$ cat src/rtl/alu_share_pkg.sv
// rtl/alu_share_pkg.sv - shared types and constants for the alu_share_arb block
//
// Contents:
//   ALU_OP_00..ALU_OP_11 : 2-bit opcodes understood by the shared ALU
//                          00 add, 01 subtract (a - b), 10 bitwise and, 11 bitwise xor
//   FLG_*                : bit positions inside the 5-bit flag vector
//                          {parity, overflow, greater, is_eq, less}
//   state_t              : sequencer states IDLE / EXEC / RESP
package alu_share_pkg;

    localparam logic [1:0] ALU_OP_00 = 2'b00;
    localparam logic [1:0] ALU_OP_01 = 2'b01;
    localparam logic [1:0] ALU_OP_10 = 2'b10;
    localparam logic [1:0] ALU_OP_11 = 2'b11;

    localparam int FLG_PARITY = 4;
    localparam int FLG_OVF    = 3;
    localparam int FLG_GT     = 2;
    localparam int FLG_EQ     = 1;
    localparam int FLG_LT     = 0;
    localparam int FLG_W      = 5;

    typedef enum logic [1:0] {
        IDLE = 2'd0,
        EXEC = 2'd1,
        RESP = 2'd2
    } state_t;

endpackage

$ cat src/rtl/alu_share_alu.sv
// rtl/alu_share_alu.sv - combinational 8-bit ALU shared by all requesters
//
// Ports:
//   a, b  in  8 : operands
//   op    in  2 : opcode (ALU_OP_* in alu_share_pkg)
//   y     out 8 : result
//   flags out 5 : {parity, overflow, greater, is_eq, less}
//                 parity   = XOR of all bits of y
//                 overflow = signed overflow for add/sub, 0 for logic ops
//                 greater/is_eq/less = unsigned compare of a against b
module alu_share_alu
    import alu_share_pkg::*;
(
    input  logic [7:0]       a,
    input  logic [7:0]       b,
    input  logic [1:0]       op,
    output logic [7:0]       y,
    output logic [FLG_W-1:0] flags
);

    logic ovf;

    always_comb begin
        y   = 8'h00;
        ovf = 1'b0;
        case (op)
            ALU_OP_00: begin
                y   = a + b;
                // operands of equal sign producing a result of the other sign
                ovf = (a[7] == b[7]) && (y[7] != a[7]);
            end
            ALU_OP_01: begin
                y   = a - b;
                ovf = (a[7] != b[7]) && (y[7] != a[7]);
            end
            ALU_OP_10: y = a & b;
            ALU_OP_11: y = a ^ b;
            default: ;
        endcase

        flags             = '0;
        flags[FLG_PARITY] = ^y;
        flags[FLG_OVF]    = ovf;
        flags[FLG_GT]     = a > b;
        flags[FLG_EQ]     = a == b;
        flags[FLG_LT]     = a < b;
    end

endmodule

$ cat src/rtl/rr_arb.sv
// rtl/rr_arb.sv - combinational round-robin arbiter
//
// Ports:
//   req     in  N : request vector
//   last    in  W : index of the most recent grantee; search starts at last+1
//   gnt     out N : one-hot grant (all zero when no request)
//   gnt_idx out W : encoded grant index (0 when no request)
module rr_arb #(
    parameter int N = 4,
    parameter int W = $clog2(N)
) (
    input  logic [N-1:0] req,
    input  logic [W-1:0] last,
    output logic [N-1:0] gnt,
    output logic [W-1:0] gnt_idx
);

    int           cand;
    logic [W-1:0] cand_idx;
    logic         found;

    // Walk last+1 .. last+N modulo N; the first set request wins.
    // Offset N wraps back to last itself, so a lone requester is always
    // re-granted with no fairness gap.
    always_comb begin
        gnt      = '0;
        gnt_idx  = '0;
        found    = 1'b0;
        cand     = 0;
        cand_idx = '0;
        for (int i = 1; i <= N; i++) begin
            cand = int'(last) + i;
            if (cand >= N) begin
                cand = cand - N;
            end
            cand_idx = W'(cand);
            if (!found && req[cand_idx]) begin
                found         = 1'b1;
                gnt[cand_idx] = 1'b1;
                gnt_idx       = cand_idx;
            end
        end
    end

endmodule

$ cat src/rtl/alu_share_arb.sv
// rtl/alu_share_arb.sv - round-robin sequencer sharing one ALU among N_REQ requesters
//
// Ports:
//   clk, rst_n             : clock, synchronous active-low reset
//   req_valid/req_ready    : per-requester handshake (ready only on the grantee)
//   req_a, req_b, req_op   : packed operands, requester i at [8i+7:8i] / [2i+1:2i]
//   rsp_valid/rsp_ready    : single response channel handshake
//   rsp_id, rsp_y, rsp_flags : registered tag, result and flags
//   op_count               : completed responses, wraps at 16 bits
module alu_share_arb
    import alu_share_pkg::*;
#(
    parameter int N_REQ = 4,
    parameter int ID_W  = $clog2(N_REQ)
) (
    input  logic               clk,
    input  logic               rst_n,
    input  logic [N_REQ-1:0]   req_valid,
    output logic [N_REQ-1:0]   req_ready,
    input  logic [8*N_REQ-1:0] req_a,
    input  logic [8*N_REQ-1:0] req_b,
    input  logic [2*N_REQ-1:0] req_op,
    output logic               rsp_valid,
    input  logic               rsp_ready,
    output logic [ID_W-1:0]    rsp_id,
    output logic [7:0]         rsp_y,
    output logic [FLG_W-1:0]   rsp_flags,
    output logic [15:0]        op_count
);

    state_t           state_q;
    state_t           state_d;
    logic [ID_W-1:0]  last_q;

    logic [N_REQ-1:0] gnt;
    logic [ID_W-1:0]  gnt_idx;
    logic             any_req;
    logic             grant_en;
    logic             grant_fire;
    logic             rsp_fire;

    logic [7:0]       sel_a;
    logic [7:0]       sel_b;
    logic [1:0]       sel_op;

    logic [7:0]       op_a_q;
    logic [7:0]       op_b_q;
    logic [1:0]       op_op_q;
    logic [ID_W-1:0]  op_id_q;

    logic [7:0]       alu_y;
    logic [FLG_W-1:0] alu_flags;
    logic [15:0]      cnt_q;

    assign any_req  = |req_valid;
    assign op_count = cnt_q;

    rr_arb #(
        .N (N_REQ),
        .W (ID_W)
    ) u_rr_arb (
        .req     (req_valid),
        .last    (last_q),
        .gnt     (gnt),
        .gnt_idx (gnt_idx)
    );

    // The ALU only ever sees the operand register, so rsp_* never has a
    // combinational path back to the request ports.
    alu_share_alu u_alu (
        .a     (op_a_q),
        .b     (op_b_q),
        .op    (op_op_q),
        .y     (alu_y),
        .flags (alu_flags)
    );

    // State register
    always_ff @(posedge clk) begin
        if (!rst_n) begin
            state_q <= IDLE;
        end else begin
            state_q <= state_d;
        end
    end

    // Next-state logic
    always_comb begin
        state_d = state_q;
        case (state_q)
            IDLE: begin
                if (any_req) begin
                    state_d = EXEC;
                end
            end
            EXEC: state_d = RESP;
            RESP: begin
                if (rsp_ready) begin
                    state_d = any_req ? EXEC : IDLE;
                end
            end
            default: state_d = IDLE;
        endcase
    end

    // Output logic: a grant may fire from IDLE, or from RESP in the same
    // cycle the response is taken (back-to-back issue).
    always_comb begin
        grant_en   = (state_q == IDLE) || ((state_q == RESP) && rsp_ready);
        req_ready  = grant_en ? gnt : '0;
        grant_fire = grant_en && any_req;
        rsp_fire   = (state_q == RESP) && rsp_ready;
    end

    // One-hot operand select from the packed request buses
    always_comb begin
        sel_a  = 8'h00;
        sel_b  = 8'h00;
        sel_op = 2'b00;
        for (int i = 0; i < N_REQ; i++) begin
            if (gnt[i]) begin
                sel_a  = req_a[8*i +: 8];
                sel_b  = req_b[8*i +: 8];
                sel_op = req_op[2*i +: 2];
            end
        end
    end

    // Operand register and round-robin pointer, updated on grant fire only
    always_ff @(posedge clk) begin
        if (!rst_n) begin
            op_a_q  <= 8'h00;
            op_b_q  <= 8'h00;
            op_op_q <= 2'b00;
            op_id_q <= '0;
            last_q  <= ID_W'(N_REQ - 1);
        end else if (grant_fire) begin
            op_a_q  <= sel_a;
            op_b_q  <= sel_b;
            op_op_q <= sel_op;
            op_id_q <= gnt_idx;
            last_q  <= gnt_idx;
        end
    end

    // Result register and completion counter
    always_ff @(posedge clk) begin
        if (!rst_n) begin
            rsp_valid <= 1'b0;
            rsp_id    <= '0;
            rsp_y     <= 8'h00;
            rsp_flags <= '0;
            cnt_q     <= 16'h0000;
        end else begin
            rsp_valid <= (state_d == RESP);
            if (state_q == EXEC) begin
                rsp_y     <= alu_y;
                rsp_flags <= alu_flags;
                rsp_id    <= op_id_q;
            end
            if (rsp_fire) begin
                cnt_q <= cnt_q + 16'd1;
            end
        end
    end

endmodule

$ cat config.mk
export PLATFORM = ihp-sg13g2
export DESIGN_NAME = alu_share_arb
export DESIGN_NICKNAME = d
export VERILOG_FILES = /design/src/rtl/alu_share_pkg.sv /design/src/rtl/alu_share_alu.sv /design/src/rtl/rr_arb.sv /design/src/rtl/alu_share_arb.sv
export SDC_FILE = /design/constraint.sdc
export NUM_CORES = 1
export LEC_CHECK = 0
export ABC_AREA = 1
export BUFFER_PORTS_ARGS = -buffer_cell sg13g2_buf_2
export CAP_MARGIN = 20
export CORE_ASPECT_RATIO = 1.1
export CORE_UTILIZATION = 49
export CTS_CLUSTER_SIZE = 4
export DETAILED_ROUTE_END_ITERATION = 10
export PLACE_DENSITY = 0.8
export SLEW_MARGIN = 40
export SYNTH_ARGS = -nofsm -noshare
export SYNTH_HDL_FRONTEND = slang
export SYNTH_SLANG_ARGS = --single-unit
$ cat constraint.sdc
create_clock -name clk -period 1.8 [get_ports clk]
set_clock_uncertainty 0.15 [all_clocks]
set_input_delay 0.09 -clock clk [delete_from_list [all_inputs] [get_ports clk]]
set_output_delay 0.09 -clock clk [all_outputs]
set_load 0.005 [all_outputs]
==> flow_summary.toml, run 1 <==
[outcome]
status = "finished with violations"
failed_checks = "setup timing"

[power_and_ir_drop]
peakVddDrop_mv = 9.31
switching_share_pct = 36.1
total_power_mw = 5.24
p_comb_share_pct = 52.3
p_leak_nw = 272
p_sw_mw = 1.89
clkPwrFrac_pct = 10.0
seqPwrFrac_pct = 37.7
power.density_nw_per_um2 = 487
p_int_mw = 3.34

[floorplan]
tap_cells = 0
rows = 32
die_height_um = 159
die_x_um = 147
dieArea_um2 = 23400
start_util_pct = 50.4
ioPinCount = 115
core_area_um2 = 13500

[synth]
synth_area_leader_cell = "dfrbpq_1"
synth.cell_area_um2 = 6810
yosys_warnings = 1
synth_comb_area_leader = "simple AND/OR/NAND/NOR gates"
synth_top_area_share_pct = 39.5
synth_seq_cells = 55
synth-simple-area-share_pct = 28.4
avgSynthCellArea_um2 = 13.0
synth_compound_area_share_pct = 20.0
synth_seq_area_share_pct = 39.5
synthesis.instances = 524
synth_cell_types = 33
synth_area_leaders = "dfrbpq_1 40%, nand2_1 8.1%, a21oi_1 6.9%"
synthMuxAreaShare_pct = 0.266
synth_xor_area_share_pct = 2.13

[worst_setup_path]
cp-end-kind = "register"
cp_slowest_cell = "a221oi_1"
crit_type = "reg2reg"
r2r_end = "op_b_q[2]$_SDFFE_PN0P_"
worstPathCellList = "buf_8 > buf_8 > nand2_2 > o21ai_1 > o21ai_1 > nor2b_2 > inv_2 > nand2_2 > nand3b_1 > o21ai_1 > a21oi_2 > buf_2 > buf_8 > buf_8 > nor2b_2 > a221oi_1 > a221oi_1"
cp.required_ns = 1.73
critical_path.max_stage_delay_ns = 0.25
rr_worst_depth = 17
critPathTopFamily = "compound AO/OA/AOI/OAI gates"
crit_fanout = 8
r2r_slack_ns = -0.47
start_kind = "register"
arrival_ns = 2.20
rr_startpoint = "last_q[0]$_SDFFE_PN1P_"
critPathBufInv = 6
critical_path_depth = 17
worst_path_most_repeated_cell = "buf_8"

[global_route]
grt_pass1_wl_um = 32600
track_usage_pct = 12.3
grt_pass1_vias = 4831
grt-ovfl-total = 0
antenna_found_initial = 0
grt_max_degree = 9

[clock_tree]
path_clk_slew_ns = 0.06
clk_path_buf_depth = 2
cts_buffers = 9
clock-sinks = 55
cts.htree.levels = 3
clockRootBuffer = "buf_4"
clk_latency_ns = 0.25
cts_tree = "built"

[sta]
post-route-period-util_pct = 126
rsz0062_at_grt = "yes"
worst_slack_ns = -0.470
finalHoldViolCount = 0
layout_min_cycle_time_ns = 2.27
maxSlewViolCount = 0
finalSetupViolCount = 27
fmax_mhz = 440
fanout_violations = 0
tightest_slew_ns = 0.366
slew_headroom_pct = 85.4

[hold_path]
hold_end = "op_a_q[6]$_SDFFE_PN0P_"
min_from = "req_a[6]"
holdPathStages = 4
min_path_type = "in2reg"

[placed_design]
io_buffers = 114
dp_cells = 743
routabilityCongestion = 0.586
placed_area_um2 = 8640
hpwlAfterDp_um = 13800
dp_slack_ns = -0.109

[route]
drtAntennaViolNets = 0
dr.pass1.iters = 5
vias = 5482
drcViolationCount = 0
wl_per_cell_um = 27.5
drt_iter0_markers = 733
wirelength_um = 24400
viasPerCell = 6.17

[final_layout]
final_cell_mix = "126 x buf_1, 123 x buf_2, 57 x dlygate4sd3_1"
drive_gt1_share_pct = 30.1
syn2layout_area_growth_pct = 57.7
final_cell_area_um2 = 10700
num-fill-cells = 516
n_antenna_cell = 0
utilization_pct = 79.4
fin_nets = 962
seqCellArea_um2 = 2710
layout_commonest_cell = "buf_1"
multi_input_area_um2 = 3730
finalNonFillerCells = 888

[flow_run]
drv_cap = 0
[worst min-delay path: cells and delay by family]
family          cells  cell delay [ns]
compound gates      3             0.20
buf+inv             1             0.06
[registers in the layout (all words and copies together), names as in the netlist]
register / flops
last_q: 2
op_a_q: 8
op_b_q: 8
op_count: 16
op_id_q: 2
op_op_q: 2
rsp_flags: 5
rsp_id: 2
rsp_y: 8
state_q: 2
[synth_stat cells]
library cell and instances:
inv_2 4, and3_1 1, nor3_1 14, o21ai_1 43, buf_4 6, nand4_1 2
nand2_1 76, a21o_1 3, nor2_2 2, buf_1 13, nor2_1 53, nor2b_1 21
dfrbpq_1 55, inv_4 4, nor4_1 2, nor2b_2 6, nand3b_1 2, xnor2_1 10
buf_2 2, nand3_1 26, and2_1 1, buf_8 1, a21oi_2 1, inv_1 65
a221oi_1 28, mux2_1 1, nand2b_1 11, nor3_2 1, and2_2 1, a21oi_1 52
nand2_2 12, tiehi 1, a22oi_1 4
[worst max path at each step]
stage | start | to | slack [ns]
after CTS | last_q[0]$_SDFFE_PN1P_ | req_ready[0] | -0.03
after global routing | last_q[0]$_SDFFE_PN1P_ | op_b_q[2]$_SDFFE_PN0P_ | -0.51
final | last_q[0]$_SDFFE_PN1P_ | op_b_q[2]$_SDFFE_PN0P_ | -0.47
after floorplan | state_q[1]$_SDFF_PN0_ | op_count[15]$_SDFFE_PN0P_ | 0.02
after detailed placement | last_q[0]$_SDFFE_PN1P_ | op_a_q[5]$_SDFFE_PN0P_ | -0.11
after global placement | last_q[0]$_SDFFE_PN1P_ | op_a_q[7]$_SDFFE_PN0P_ | -0.04
[cell type report]
cell class / instances / share of cell area (%)
multi-input combinational: 373 / 34.7
sequential: 55 / 25.2
tie: 55 / 3.71
clock buffer: 15 / 1.62
timing repair buffer: 316 / 30.4
inverter: 73 / 4.26
clock inverter: 1 / 0.0507
[stage by stage]
stage / TNS, ns / hold slack (ns)
2_1_floorplan: 0 / 0.0617
3_3_place_gp: -0.196 / 0.139
3_5_place_dp: -0.996 / 0.137
4_1_cts: -0.142 / 0.00411
5_1_grt: -8.23 / 0.0141
6_report: -6.84 / 0.0250
[what timing repair did]
item                                    4_1_cts  5_1_grt
endpoints found under the setup margin       25       33
endpoints found under the hold margin        21        2
gates resized for setup                      40       71
pin swaps                                    20       40
setup buffers                                41       43
hold buffers                                 55        2
[kinds of logic (layout without fill, tap and decap cells)]
group | Yosys count | in the layout
XOR/XNOR | 10 | 10
AND/OR/NAND/NOR | 231 | 231
multiplexers | 1 | 1
other | 1 | 55
buffers and inverters | 95 | 405
AO/OA/AOI/OAI | 131 | 131
flip-flops | 55 | 55
[metal layers]
layer	global-route usage [%]	vias to the layer above	routed length, µm
Metal1	-	2466	-
Metal2	33.3	2483	12100
Metal3	15.6	511	8450
Metal4	2.47	22	3790
Metal5	0	-	58
[power by group through the flow]
stage | Clock (mW) | Sequential (mW) | Combinational [mW]
final | 0.522 | 1.97 | 2.74
after global routing | 0.571 | 1.99 | 2.92
after CTS | 0.523 | 1.96 | 2.18
after detailed placement | 0 | 1.98 | 1.93
after global placement | 0 | 1.98 | 1.87
after floorplan | 0 | 1.96 | 1.32
(Power assumes the default switching activity.)
==> run 2, diff against run 1 <==
- PLACE_DENSITY: 0.8 -> 0.78
==> run 2 against run 1 <==
Clock-buffer cell count unchanged. Register-to-register slack improved by 0.06 ns. Global-route usage increased by 0.20 points. The flow still finishes with violations (setup timing). Die area unchanged. Core utilization increased by 3.7 points. Largest cell class unchanged. Sequential share of layout area decreased by 1.1 points. Critical path depth decreased by 2.
==> flow_summary.toml, run 2 (synthesis gave the netlist of run 1 again) <==
[clock_tree]
cts_tree = "built"
cts.htree.levels = 3
cts_buffers = 9
clockRootBuffer = "buf_4"
clock-sinks = 55
path_clk_slew_ns = 0.07
clk_path_buf_depth = 2
clk_latency_ns = 0.25

[global_route]
track_usage_pct = 12.5
antenna_found_initial = 0
grt-ovfl-total = 0
grt_pass1_wl_um = 33100
grt_max_degree = 9
grt_pass1_vias = 4830

[route]
dr.pass1.iters = 5
viasPerCell = 6.41
vias = 5986
metal2_length_um = 12400
metal4WireLength_um = 5490
drt_iter0_markers = 668
wirelength_um = 27500
drtAntennaViolNets = 0
wl_metal3_um = 9520
wl_per_cell_um = 29.5
drcViolationCount = 0

[final_layout]
syn2layout_area_growth_pct = 65.0
drive_gt1_share_pct = 30.6
fin_nets = 1008
num-fill-cells = 427
utilization_pct = 83.1
largest_reg_flops = 16
final_cell_area_um2 = 11200
layout_commonest_cell = "buf_1"
final_cell_mix = "160 x buf_1, 133 x buf_2, 57 x inv_1"
n_antenna_cell = 0

[hold_path]
min_from = "req_b[14]"
min_path_type = "in2reg"

[power_and_ir_drop]
p_leak_nw = 264
power.density_nw_per_um2 = 484
total_power_mw = 5.44
peakVddDrop_mv = 11.9

[worst_setup_path]
rr_worst_depth = 15
r2r_end = "op_b_q[3]$_SDFFE_PN0P_"
cp.required_ns = 1.76
crit_type = "reg2reg"
arrival_ns = 2.16
rr_startpoint = "last_q[0]$_SDFFE_PN1P_"
start_kind = "register"
cp-end-kind = "register"
crit_fanout = 8
r2r_slack_ns = -0.41
crit_start = "last_q[0]$_SDFFE_PN1P_"
cp-endpoint = "op_b_q[3]$_SDFFE_PN0P_"

[sta]
post-route-period-util_pct = 123
worst_slack_ns = -0.409
maxSlewViolCount = 0
layout_min_cycle_time_ns = 2.21
slew_headroom_pct = 87.5
finalHoldViolCount = 0
hold_ws_ns = 0.0228
finalSetupViolCount = 38
fmax_mhz = 453
rsz0062_at_grt = "yes"
fanout_violations = 0
tightest_slew_ns = 0.314

[floorplan]
start_util_pct = 50.4
die_x_um = 147
core_area_um2 = 13500
die_height_um = 159
ioPinCount = 115
rows = 32
tap_cells = 0
dieArea_um2 = 23400

[placed_design]
routabilityCongestion = 0.582
placed_area_um2 = 8680
hpwlAfterDp_um = 13700
io_buffers = 114
dp_slack_ns = -0.0792

[flow_run]
drv_cap = 0

[outcome]
failed_checks = "setup timing"
status = "finished with violations"
run 2: cell type report:
cell class                      count  area (µm²)  area share, %
Clock inverter                      1        5.44         0.0484
Tie cell                           55         399           3.55
Clock buffer                       15         174           1.55
Timing Repair Buffer              362        3730           33.2
Sequential cell                    55        2710           24.1
Inverter                           73         454           4.03
Multi-Input combinational cell    373        3770           33.5
run 2: metrics by stage:
| stage | cells | TNS (ns) |
|---|---|---|
| detailed placement | 744 | -0.408 |
| CTS | 876 | -0.113 |
| global placement | 744 | -0.00381 |
| finish | 934 | -9.31 |
| floorplan | 578 | 0 |
| global route | 934 | -11.50 |
run 2: critical path: stages (launching register included):
cell and delay [ns]:
dfrbpq_2 0.23, buf_8 0.10, nand2b_1 0.10, o21ai_1 0.12, nand2b_1 0.15, nand2_2 0.10, nor2_2 0.13, nand2_2 0.13
buf_2 0.11, o21ai_1 0.13, a21oi_2 0.09, buf_8 0.12, buf_16 0.08, nor2b_1 0.06, a221oi_1 0.08, a221oi_1 0.18
run 2: worst min path at each step:
stage,cells past startpoint,slack (ns),endpoint
after floorplan,2,0.06,op_b_q[4]$_SDFFE_PN0P_
after global placement,3,0.12,rsp_id[1]$_SDFFE_PN0P_
after detailed placement,3,0.13,rsp_id[1]$_SDFFE_PN0P_
after CTS,4,0.003,op_b_q[2]$_SDFFE_PN0P_
after global routing,4,0.02,op_b_q[6]$_SDFFE_PN0P_
final,4,0.02,op_b_q[6]$_SDFFE_PN0P_
run 2: per-layer routing:
layer	share of wire, %	track usage, %
Metal2	45	34.2
Metal3	35	15.9
Metal4	20	2.18
Metal5	0.28	0
run 2: what timing repair did:
action	CTS	global route
hold buffers	56	0
gates resized for setup	23	108
endpoints found under the hold margin	20	0
pin swaps	11	58
setup buffers	60	75
endpoints found under the setup margin	22	37
run 2: power by group:
| part | switching (mW) | internal, mW | total, mW |
|---|---|---|---|
| logic | 1.57 | 1.33 | 2.90 |
| registers | 0.103 | 1.88 | 1.98 |
| clock network | 0.327 | 0.225 | 0.552 |
==> run 3, diff against run 2 <==
- SKIP_LAST_GASP: not set -> 1
==> run 3 against run 2 <==
The flow still finishes with violations (setup timing). Routed wire length is 1.9% higher. Non-clock buffer count stayed put. Critical path depth is 1 higher. Clock-buffer cell count stayed put. First-iteration DRC count is 8.4% higher. Global-route usage stayed put. Core utilization is 0.15 points lower. Sequential share of layout area hardly changed. Via count is 0.94% higher. Combinational power hardly changed. Critical endpoint unchanged.
==> flow_summary.toml, run 3 (synthesis gave the netlist of run 1 again) <==
[flow_run]
drv_cap = 0

[hold_path]
holdPathStages = 4
min_path_type = "in2reg"

[final_layout]
fin_nets = 1008
n_antenna_cell = 0
final_cell_mix = "165 x buf_1, 128 x buf_2, 57 x inv_1"
syn2layout_area_growth_pct = 64.7
layout_commonest_cell = "buf_1"
drive_gt1_share_pct = 29.9
largest_reg_flops = 16

[sta]
rsz0062_at_grt = "yes"
post-route-period-util_pct = 124
finalSetupViolCount = 39
finalHoldViolCount = 0
maxSlewViolCount = 0
fmax_mhz = 449
tightest_slew_ns = 0.326
hold_ws_ns = 0.0385
fanout_violations = 0
slew_headroom_pct = 87.0
layout_min_cycle_time_ns = 2.23
worst_slack_ns = -0.425

[route]
dr.pass1.iters = 5
vias = 6042
drcViolationCount = 0
drtAntennaViolNets = 0
wirelength_um = 28100
drt_iter0_markers = 724
wl_metal3_um = 9440
wl_per_cell_um = 30.0
viasPerCell = 6.47
metal4WireLength_um = 6030
metal2_length_um = 12400

[placed_design]
io_buffers = 114
hpwlAfterDp_um = 13700
routabilityCongestion = 0.582

[clock_tree]
clk_path_buf_depth = 2
cts_tree = "built"
clk_latency_ns = 0.26
clock-sinks = 55
clockRootBuffer = "buf_4"
cts_buffers = 9
cts.htree.levels = 3
path_clk_slew_ns = 0.07

[power_and_ir_drop]
peakVddDrop_mv = 10.6
total_power_mw = 5.45
p_leak_nw = 265
power.density_nw_per_um2 = 485

[floorplan]
dieArea_um2 = 23400
die_height_um = 159
core_area_um2 = 13500
start_util_pct = 50.4
die_x_um = 147
tap_cells = 0
rows = 32
ioPinCount = 115

[outcome]
status = "finished with violations"
failed_checks = "setup timing"

[global_route]
grt-ovfl-total = 0
grt_pass1_vias = 4830
track_usage_pct = 12.5
antenna_found_initial = 0
grt_pass1_wl_um = 33100
grt_max_degree = 9

[worst_setup_path]
cp-end-kind = "register"
crit_fanout = 6
cp.required_ns = 1.76
start_kind = "register"
rr_worst_depth = 16
crit_type = "reg2reg"
arrival_ns = 2.18
[run 3: area by class of cell]
type                    count  area, µm²
tie cells                  55        399
inverters                  73        454
clock buffers              15        174
clock inverters             1       5.44
flip-flops and latches     55       2710
fillers                   429       2300
multi-input cells         373       3760
repair buffers            362       3720
[run 3: what timing repair did]
action / in CTS / in global routing
setup buffers: 60 / 75
resized for setup: 23 / 101
endpoints found under the hold margin: 20 / 0
setup endpoints to repair: 22 / 37
hold buffers: 56 / 0
pin swaps: 11 / 57
[run 3: power by group]
part	switching, mW	internal [mW]	total, mW
logic	1.58	1.33	2.91
clock network	0.331	0.225	0.555
registers	0.102	1.88	1.98
total	2.01	3.44	5.45
[run 3: per-layer routing]
metal	track usage, %	up-vias	share of wire [%]
Metal1	-	2556	-
Metal2	34.2	2712	44
Metal3	15.9	724	34
Metal4	2.18	50	21
Metal5	0	-	0.63
[run 3: metrics by stage]
stage                     utilization (%)  setup slack (ns)  instance area, µm²  TNS (ns)  std cells
after floorplan                         -            0.0176                7210         0        578
after global placement               64.2          -0.00381                8680  -0.00381        744
after detailed placement             64.2           -0.0792                8680    -0.408        744
after CTS                            76.3           -0.0378               10300    -0.113        876
after global routing                 83.0            -0.586               11200    -12.81        934
final                                83.0            -0.425               11200     -9.26        934
[run 3: worst max-delay path, stage by stage (launching register included)]
cell      delay (ns)
dfrbpq_2        0.23
buf_8           0.10
buf_8           0.08
nand2_2         0.04
o21ai_1         0.11
o21ai_1         0.15
buf_2           0.12
nor2_2          0.05
nand2_2         0.06
buf_2           0.09
nor2_2          0.03
a21oi_2         0.09
nand2_2         0.10
buf_8           0.11
buf_1           0.08
a221oi_1        0.30
a221oi_1        0.18
[run 3: worst paths after layout]
| kind | start | slack, ns | to |
|---|---|---|---|
| worst max register to register | last_q[0]$_SDFFE_PN1P_ | -0.43 | op_b_q[3]$_SDFFE_PN0P_ |
| worst min-delay path | req_b[18] | 0.04 | op_b_q[2]$_SDFFE_PN0P_ |
| worst max-delay path | last_q[0]$_SDFFE_PN1P_ | -0.43 | op_b_q[3]$_SDFFE_PN0P_ |
| worst min register to register | op_count[15]$_SDFFE_PN0P_ | 0.16 | op_count[15]$_SDFFE_PN0P_ |
